--- src/rtl/lm_sm_sequencer.sv ---
// Decode-stage micro-op sequencer: passes ordinary instructions through and
// expands LM/SM into one micro-op per set bit of the 8-bit register mask.
module lm_sm_sequencer (
    input  logic        clk,
    input  logic        rst_n,
    input  logic [15:0] ir_in,
    input  logic [15:0] pc_in,
    input  logic        ir_valid,
    input  logic        stall_in,
    input  logic        flush,
    output logic        busy,
    output logic        uop_valid,
    output logic [15:0] uop_ir,
    output logic [15:0] uop_pc,
    output logic [2:0]  uop_reg,
    output logic [2:0]  uop_offset,
    output logic        uop_is_load,
    output logic        uop_xfer,
    output logic        uop_first,
    output logic        uop_last
);

    typedef enum logic {IDLE, SEQ} state_t;

    localparam logic [3:0] OP_LM = 4'b0110;
    localparam logic [3:0] OP_SM = 4'b0111;

    state_t      state_q, state_d;
    logic [7:0]  rem_q, rem_d;
    logic [2:0]  off_q, off_d;
    logic        valid_q, valid_d;
    logic [15:0] ir_q, ir_d;
    logic [15:0] pc_q, pc_d;
    logic [2:0]  reg_q, reg_d;
    logic        load_q, load_d;
    logic        xfer_q, xfer_d;
    logic        first_q, first_d;
    logic        last_q, last_d;

    logic [2:0]  bit_idx;
    logic        is_mem;

    function automatic logic [2:0] lowest_set(input logic [7:0] m);
        logic found;
        lowest_set = '0;
        found      = 1'b0;
        for (int unsigned i = 0; i < 8; i++) begin
            if (m[i] && !found) begin
                lowest_set = 3'(i);
                found      = 1'b1;
            end
        end
    endfunction

    always_comb begin
        state_d = state_q;
        rem_d   = rem_q;
        off_d   = off_q;
        valid_d = valid_q;
        ir_d    = ir_q;
        pc_d    = pc_q;
        reg_d   = reg_q;
        load_d  = load_q;
        xfer_d  = xfer_q;
        first_d = first_q;
        last_d  = last_q;
        bit_idx = '0;
        is_mem  = (ir_in[15:12] == OP_LM) || (ir_in[15:12] == OP_SM);

        if (flush) begin
            valid_d = 1'b0;
            state_d = IDLE;
            rem_d   = '0;
            off_d   = '0;
        end else if (stall_in) begin
            // every register holds
        end else if (state_q == SEQ) begin
            bit_idx       = lowest_set(rem_q);
            rem_d[bit_idx] = 1'b0;
            ir_d[bit_idx]  = 1'b0;
            valid_d = 1'b1;
            reg_d   = bit_idx;
            off_d   = off_q + 3'd1;
            xfer_d  = 1'b1;
            first_d = 1'b0;
            last_d  = (rem_d == 8'h00);
            state_d = (rem_d == 8'h00) ? IDLE : SEQ;
        end else if (ir_valid) begin
            valid_d = 1'b1;
            ir_d    = ir_in;
            pc_d    = pc_in;
            off_d   = '0;
            first_d = 1'b1;
            reg_d   = '0;
            rem_d   = '0;
            last_d  = 1'b1;
            xfer_d  = 1'b0;
            load_d  = 1'b0;
            if (is_mem) begin
                load_d = (ir_in[15:12] == OP_LM);
                if (ir_in[7:0] != 8'h00) begin
                    bit_idx        = lowest_set(ir_in[7:0]);
                    rem_d          = ir_in[7:0];
                    rem_d[bit_idx] = 1'b0;
                    ir_d[bit_idx]  = 1'b0;
                    reg_d   = bit_idx;
                    xfer_d  = 1'b1;
                    last_d  = (rem_d == 8'h00);
                    state_d = (rem_d == 8'h00) ? IDLE : SEQ;
                end
            end
        end else begin
            valid_d = 1'b0;
        end
    end

    always_ff @(posedge clk) begin
        if (!rst_n) begin
            state_q <= IDLE;
            rem_q   <= '0;
            off_q   <= '0;
            valid_q <= 1'b0;
            ir_q    <= '0;
            pc_q    <= '0;
            reg_q   <= '0;
            load_q  <= 1'b0;
            xfer_q  <= 1'b0;
            first_q <= 1'b0;
            last_q  <= 1'b0;
        end else begin
            state_q <= state_d;
            rem_q   <= rem_d;
            off_q   <= off_d;
            valid_q <= valid_d;
            ir_q    <= ir_d;
            pc_q    <= pc_d;
            reg_q   <= reg_d;
            load_q  <= load_d;
            xfer_q  <= xfer_d;
            first_q <= first_d;
            last_q  <= last_d;
        end
    end

    assign busy        = (state_q == SEQ);
    assign uop_valid   = valid_q;
    assign uop_ir      = ir_q;
    assign uop_pc      = pc_q;
    assign uop_reg     = reg_q;
    assign uop_offset  = off_q;
    assign uop_is_load = load_q;
    assign uop_xfer    = xfer_q;
    assign uop_first   = first_q;
    assign uop_last    = last_q;

endmodule
--- config.mk ---
export PLATFORM = asap7
export DESIGN_NAME = lm_sm_sequencer
export DESIGN_NICKNAME = d
export VERILOG_FILES = /design/src/rtl/lm_sm_sequencer.sv
export SDC_FILE = /design/constraint.sdc
export NUM_CORES = 1
export LEC_CHECK = 0
export BUFFER_PORTS_ARGS = -buffer_cell BUFx4_ASAP7_75t_R
export CAP_MARGIN = 30
export CORE_MARGIN = 1
export CORE_UTILIZATION = 50
export CORNER = TC
export CTS_CLUSTER_DIAMETER = 25
export DETAILED_ROUTE_END_ITERATION = 6
export PLACE_DENSITY = 0.75
export RECOVER_POWER = 50
export SYNTH_ARGS = -nofsm -noshare
export SYNTH_HDL_FRONTEND = slang
export SYNTH_SLANG_ARGS = --single-unit
--- constraint.sdc ---
# times in ps, capacitances in fF
create_clock -name clk -period 330 [get_ports clk]
set_clock_uncertainty 5 [all_clocks]
set_input_delay 66 -clock clk [delete_from_list [all_inputs] [get_ports clk]]
set_output_delay 66 -clock clk [all_outputs]
set_load 2 [all_outputs]
### After elaboration in Yosys (flattened, before gate mapping)

Index checks and enable logic that the tools add are counted.

| cells by class | value |
|---|---|
| muxes and demuxes | 141 |
| magnitude comparators | 6 |
| $add $sub $neg | 1 |
| bitwise gates (word level) | 12 |
| reduce and logical (&&, ||, !) cells | 41 |
| equal/unequal tests | 2 |

Operators with widths:

| operator | count |
|---|---|
| 2-to-1 mux 1 bit | 102 |
| 2-to-1 mux 3 bit | 27 |
| 2-to-1 mux 16 bit | 4 |
| bitwise AND 16 bit | 2 |
| 2-to-1 mux 8 bit | 4 |
| inverter 8 -> 16 bit | 2 |
| logical AND 1 bit | 18 |
| bitwise AND 8 bit | 2 |
| zero test 8 bit | 2 |
| inverter 8 bit | 2 |
| zero test 1 bit | 14 |
| demux 1 bit (select 3 bit) | 4 |
| < comparator 3 x 5 -> 1 bit (second input constant) | 2 |
| equality test 4 x 3 -> 1 bit (second input constant) | 2 |
| < comparator 3 x 4 -> 1 bit (second input constant) | 2 |
| nonzero test 8 bit | 1 |
| >= comparator 3 x 1 -> 1 bit (second input constant) | 2 |
| inverter 1 bit | 4 |
| AND reduction 4 bit | 1 |
| adder 3 x 1 -> 3 bit (second input constant) | 1 |
| AND reduction 3 bit | 1 |
| AND reduction 2 bit | 1 |
| nonzero test 2 bit | 1 |
| OR reduction 2 bit | 1 |
| logical OR 1 bit | 1 |

| word-level totals | value |
|---|---|
| register bits | 52 |
| output and inout bits | 44 |
| logic and storage cells | 214 |

### Logic depth before layout (Yosys ltp)

Gate-level depths: netlist of run 1.

| depth | value |
|---|---|
| depth after elaboration | 82 |
| gate-level depth with buffers | 7 |
| mapped depth without buffers | 5 |

### Least setup slack after synthesis of run 1

No wires, ideal clock.

| timing | value |
|---|---|
| path kind | input -> register |
| start point | input port ir_in[2] |
| end point | register last_q, in the netlist uop_last |
| stages on the path | 6 |
| buffers on the path | 1 |
| path slack | 52.3 ps |
| library setup time | 20.3 ps |
| arrival time | 252.3 ps |
| cells stage by stage | BUFx6f OR4x1 OR3x1 MAJx2 OAI21x1 AO32x2 |

| between the ends | value |
|---|---|
| word-level cells in the longest chain between the ends | 64 |
| elaborated cells on any way between the ends | 71 |

RTL lines:

| item | line | RTL |
|---|---|---|
| start: declaration | 6 | `input logic [15:0] ir_in,` |
| logical AND 1 bit | 48 | `if (m[i] && !found) begin` |
| 2-to-1 mux 1 bit | 48 |  |
| 2-to-1 mux 1 bit | 101 | `if (ir_in[7:0] != 8'h00) begin` |
| 2-to-1 mux 1 bit | 99 | `if (is_mem) begin` |
| 2-to-1 mux 1 bit | 88 | `end else if (ir_valid) begin` |
| 2-to-1 mux 1 bit | 77 | `end else if (state_q == SEQ) begin` |
| 2-to-1 mux 1 bit | 75 | `end else if (stall_in) begin` |
| 2-to-1 mux 1 bit | 70 | `if (flush) begin` |
| [... 48 more ...] | - |  |
| demux 1 bit (select 3 bit) | 104 | `rem_d[bit_idx] = 1'b0;` |
| inverter 8 bit (no source line) | - |  |
| bitwise AND 8 bit (no source line) | - |  |
| zero test 8 bit | 108 | `last_d = (rem_d == 8'h00);` |
| 2-to-1 mux 1 bit (*) | 101 |  |
| 2-to-1 mux 1 bit (*) | 99 |  |
| 2-to-1 mux 1 bit (*) | 88 |  |
| 2-to-1 mux 1 bit (*) | 77 |  |
| end signal: assignment | 141 | `last_q <= last_d;` |
| end: declaration | 38 | `logic last_q, last_d;` |

Mark *: on every way between the ends. The rest lies on a longest branch, timed or not. The select of a mux whose other input is x is not followed.
A chain may end at the register's enable or synchronous reset.

### Worst setup path in the final report of run 1

| timing | value |
|---|---|
| start point | register state_q, in the netlist busy |
| end point | output port busy |

RTL lines:

| item | line | RTL |
|---|---|---|
| start: declaration | 28 | `state_t state_q, state_d;` |
| start signal: assignment | 131 | `state_q <= state_d;` |
| end: declaration | 11 | `output logic busy,` |

No word-level cell between the ends.

==> results of run 1 <==
## metal layers
metal / part of all wire (%) / vias to the layer above / wire length (um)
M7: 0 / - / 0
M1: - / 1252 / -
M4: 9.1 / 47 / 76
M3: 47 / 162 / 394
M6: 0 / 0 / 0
M2: 39 / 1578 / 322
M5: 4.5 / 0 / 37
## per-stage QoR
stage / cell area (um2) / cells
final: 48.7 / 465
after global placement: 47.7 / 457
after detailed placement: 47.7 / 457
after global routing: 48.7 / 465
after CTS: 48.7 / 465
after floorplan: 38.8 / 330
## worst max-delay path: stages (launching register included)
cell and delay [ps]:
DFFHQNx1 62, INVx1 38, BUFx4 41
## how the worst min path moves through the flow
stage,start,to,slack [ps],cells after the start
5_1_grt,ir_in[9],uop_ir[9],28,2
6_report,ir_in[8],uop_ir[8],33,2
3_5_place_dp,uop_is_load,uop_is_load,65,2
3_3_place_gp,uop_is_load,uop_is_load,65,2
2_1_floorplan,uop_is_load,uop_is_load,63,2
4_1_cts,ir_in[8],uop_ir[8],31,2
## power by group through the flow
stage | clock network (mW) | registers (mW) | logic [mW]
2_1_floorplan | 0 | 0.201 | 0.0386
3_3_place_gp | 0 | 0.201 | 0.0661
3_5_place_dp | 0 | 0.201 | 0.0664
4_1_cts | 0.116 | 0.193 | 0.0666
5_1_grt | 0.121 | 0.193 | 0.0692
6_report | 0.114 | 0.193 | 0.0662
## area by class of cell
cell class,count,area [um2]
fill,444,26.9
sequential,51,14.9
multi-input combinational,197,19.6
timing repair buffer,85,8.65
inverter,60,2.62
tap,64,1.87
clock inverter,1,0.102
clock buffer,7,0.919
## kinds of logic after synthesis
| group | synth area share [%] |
|---|---|
| buf+inv | 11.1 |
| simple gates | 21.7 |
| compound gates | 28.2 |
| fa+ha+maj | 0.676 |
| flops | 38.3 |
## Yosys cell counts, types with 2 or more instances
cell type / count
NOR2x1: 10
AND2x2: 15
OAI21x1: 5
AOI21x1: 5
MAJx2: 2
OA21x2: 22
AND3x1: 15
INVx1: 60
OA211x2: 37
OR4x1: 5
BUFx2: 20
AO32x1: 6
DFFHQNx1: 51
AO21x1: 22
AND4x1: 3
OR3x1: 12
NAND2x1: 10
OR2x2: 22
==> impl_metrics.json, run 1 <==
{
  "synthFlopType": "DFFHQNx1",
  "layout_common_cells": "80 x BUFx4, 60 x INVx1, 51 x DFFHQNx1, 37 x OA211x2",
  "min_path_type": "in -> reg",
  "power.leakage_nw": 51.5,
  "whs_ps": 32.9,
  "p_comb_share_pct": 17.7,
  "dieArea_um2": 117,
  "grt.busiest_layer": "M2",
  "grt_pass1_wl_um": 1330,
  "preCtsSetupSlack_ps": 42.8,
  "gr-total-overflow": 0,
  "post-dp-hpwl_um": 631,
  "use_m3_pct": 17.7,
  "die_h_um": 10.8,
  "portBuffers": 80,
  "power.density_nw_per_um2": 7660,
  "syn-num-nets": 367,
  "crit_arrival_ps": 200,
  "synth-seq-cells": 51,
  "vdd_drop_max_v": 0.00233,
  "crit_type": "reg -> out",
  "m4_usage_pct": 2.75,
  "synth.area.top_cells": "DFFHQNx1 38%, OA211x2 11%, INVx1 6.8%",
  "viasPerCell": 6.54,
  "p_seq_share_pct": 51.7,
  "crit_start": "busy",
  "yosys.area.top_type": "DFFHQNx1",
  "reg2reg_to": "uop_last",
  "hold_viol": 0,
  "final_core_util_pct": 64.4,
  "grt.total_usage_pct": 8.97,
  "drv_cap": 0,
  "vias": 3039,
  "cts_buffers": 5,
  "fin_ws_ps": 59.0,
  "worstPathMaxFanout": 10,
  "grt_max_degree": 42,
  "synth_seq_area_share_pct": 38.3,
  "cts_sinks": 51,
  "path_clk_slew_ps": 49,
  "fin_total_pwr_mw": 0.373,
  "dr.pass1.iters": 4,
  "grt_pass1_vias": 2837,
  "fin_tns_setup_ps": 0,
  "crit_path_start_kind": "flip-flop",
  "clock_tree.buffer_depth": 2,
  "p_clk_share_pct": 30.6,
  "post_drt_wl_per_cell_um": 1.79,
  "reg2reg_from": "rem_q[4]",
  "antenna_left": 0,
  "cts_setup_buffers": 0,
  "drtIter0Drc": 54,
  "drv_slew": 0,
  "worstMarginPinSlew_ps": 91.2,
  "coreArea_um2": 75.6,
  "netlist_instances": 330,
  "synth_area_um2": 38.8,
  "drcViolationCount": 0,
  "drt-total-wl_um": 831,
  "postSynth.asyncResetShare_pct": 0,
  "avgSynthCellArea_um2": 0.118,
  "synth_top_area_share_pct": 38.3,
  "initial_utilization_pct": 51.4,
  "nets": 437,
  "r2r_setup_slack_ps": 62,
  "area_delta_synth_final_pct": 25.3,
  "switching_share_pct": 25.0,
  "internal-power_mw": 0.280,
  "rsz0062_at_grt": "false",
  "io_pins": 81,
  "cts-root-buf": "BUFx2",
  "endpoint": "busy",
  "cts_tree": "done",
  "setup_viol": 0,
  "place_congestion": 0.542,
  "clk_latency_ps": 60,
  "rr_worst_depth": 5,
  "yosysUniqueCellTypes": 26,
  "end_kind": "output pin",
  "cts_resized": 0,
  "h-tree-depth": 2,
  "fp.dieW_um": 10.8,
  "relSlewSlack_pct": 71.5,
  "drive_above_1_share_pct": 47.9,
  "cts_hold_buf": 0,
  "core.rowCount": 32,
  "diodes": 0,
  "globalRoutem2Util_pct": 20.2,
  "max_freq_ghz": 3.69,
  "status": "complete, no violations",
  "period_share_pct": 82.1,
  "layout_commonest_cell": "BUFx4",
  "yosysWarningCount": 1,
  "switchingPower_mw": 0.0933,
  "min_period_ps": 271,
  "required_ps": 259
}
No activity file was read; power rests on OpenSTA's default activity.
==> inputs of run 2 (changes only) <==
==> constraint.sdc (replaced) <==
# times in ps, capacitances in fF
create_clock -name clk -period 275 [get_ports clk]
set_clock_uncertainty 5 [all_clocks]
set_input_delay 55 -clock clk [delete_from_list [all_inputs] [get_ports clk]]
set_output_delay 55 -clock clk [all_outputs]
set_load 2 [all_outputs]
==> run 2 against run 1 <==
Net effect:
- clock power down 6%
- non-clock buffer count up 12
- first-iteration DRC count up 81%
- global-route usage up 0.21 points
- die area unchanged
- critical path depth unchanged
- combinational power up 23%
- worst setup slack worse by 41 ps
- clock-buffer cell count down 1
- sequential power up 20%
==> impl_metrics.json, run 2 (synthesized netlist as in run 1, its figures left out) <==
{
  "core.rowCount": 32,
  "antenna_left": 0,
  "clock_tree.buffer_depth": 2,
  "fin_total_pwr_mw": 0.420,
  "crit_arrival_ps": 197,
  "dieArea_um2": 117,
  "reg2reg_from": "rem_q[2]",
  "cts_tree": "done",
  "crit_type": "reg -> out",
  "cts-root-buf": "BUFx2",
  "fin_tns_setup_ps": 0,
  "cts_setup_buffers": 0,
  "drv_slew": 0,
  "drtIter0Drc": 98,
  "portBuffers": 80,
  "vdd_drop_max_v": 0.00230,
  "final-seq-area_um2": 14.9,
  "setup_viol": 0,
  "dpl.cell_count": 469,
  "reg2reg_to": "uop_last",
  "rr_worst_depth": 5,
  "path_clk_slew_ps": 49,
  "grt_pass1_wl_um": 1380,
  "post_dp_cell_area_um2": 48.8,
  "period_share_pct": 93.5,
  "status": "complete, no violations",
  "power.density_nw_per_um2": 8490,
  "grt_max_degree": 23,
  "place_congestion": 0.530,
  "final_cell_area_um2": 49.4,
  "dr.pass1.iters": 3,
  "wl_m2_um": 324,
  "switching_share_pct": 26.1,
  "cts_resized": 0,
  "grt.total_usage_pct": 9.18,
  "relSlewSlack_pct": 71.4,
  "internal-power_mw": 0.310,
  "nets": 449,
  "clk_latency_ps": 60,
  "multiInputGateArea_um2": 19.6,
  "whs_ps": 22.0,
  "end_kind": "output pin",
  "die_h_um": 10.8,
  "drv_cap": 0,
  "layout_commonest_cell": "BUFx4",
  "post_drt_wl_per_cell_um": 1.79,
  "p_seq_share_pct": 55.1,
  "min_path_type": "in -> reg",
  "area_delta_synth_final_pct": 27.3,
  "io_pins": 81,
  "coreArea_um2": 75.6,
  "gr-total-overflow": 0,
  "switchingPower_mw": 0.110,
  "final_core_util_pct": 65.4,
  "p_clk_share_pct": 25.4,
  "nFillCells": 437,
  "diodes": 0,
  "hold_viol": 0,
  "vias": 3164,
  "finalNonFillerCells": 476,
  "r2r_setup_slack_ps": 19,
  "worstPathMaxFanout": 9,
  "max_freq_ghz": 3.89,
  "min-delay-start": "ir_in[9]",
  "power.leakage_nw": 53.1,
  "required_ps": 215,
  "rsz0062_at_grt": "false",
  "h-tree-depth": 2,
  "drt-total-wl_um": 852,
  "layout_common_cells": "80 x BUFx4, 60 x INVx1, 51 x DFFHQNx1, 37 x OA211x2",
  "min_period_ps": 257,
  "cts_buffers": 5,
  "m3_wirelength_um": 400,
  "preCtsSetupSlack_ps": 8.34,
  "drive_above_1_share_pct": 49.3,
  "worstMarginPinSlew_ps": 91.6,
  "viasPerCell": 6.65,
  "post-dp-hpwl_um": 656,
  "fin_ws_ps": 17.9,
  "crit_path_start_kind": "flip-flop",
  "p_comb_share_pct": 19.5,
  "fp.dieW_um": 10.8,
  "wl_m4_um": 93,
  "hold_depth": 2,
  "holdPathEnd": "uop_ir[9]",
  "grt_pass1_vias": 2930,
  "cts_sinks": 51,
  "initial_utilization_pct": 51.4,
  "drcViolationCount": 0,
  "cts_hold_buf": 0
}
-- run 2: cell count changes in the layout (fill, tap and decap cells not counted), sizes merged --
cell / delta
BUF: +11
-- run 2: cell type report --
| cell class | count | area share [%] |
|---|---|---|
| Multi-Input combinational cell | 197 | 39.7 |
| Sequential cell | 51 | 30.1 |
| Timing Repair Buffer | 97 | 19.8 |
| Inverter | 60 | 5.31 |
| Tap cell | 64 | 3.77 |
| Clock buffer | 6 | 1.15 |
| Clock inverter | 1 | 0.206 |
-- run 2: per-layer routing --
layer	up-vias	global-route usage, %	part of all wire, %
M7	-	0	0
M6	0	0	0
M5	0	2.44	3.9
M4	51	3.03	11
M3	176	18.1	47
M2	1662	21.0	38
M1	1275	-	-
-- run 2: critical path, stage by stage, from the launching register on --
cell	delay, ps
DFFHQNx1	61
INVx1	39
BUFx4	41
-- run 2: power by group through the flow --
| stage | sequential (mW) | combinational, mW | clock, mW |
|---|---|---|---|
| floorplan | 0.241 | 0.0463 | 0 |
| global placement | 0.241 | 0.0816 | 0 |
| detailed placement | 0.241 | 0.0820 | 0 |
| CTS | 0.231 | 0.0823 | 0.109 |
| global route | 0.232 | 0.0856 | 0.114 |
| finish | 0.231 | 0.0817 | 0.107 |
-- run 2: worst max-delay path by stage --
| stage | start | to | slack, ps | cells after the start |
|---|---|---|---|---|
| final | busy | busy | 18 | 2 |
| after global routing | busy | busy | 6 | 2 |
| after CTS | busy | busy | 16 | 2 |
| after detailed placement | ir_in[3] | uop_last | 8 | 6 |
| after global placement | ir_in[3] | uop_last | 10 | 6 |
| after floorplan | ir_in[2] | uop_last | 8 | 6 |
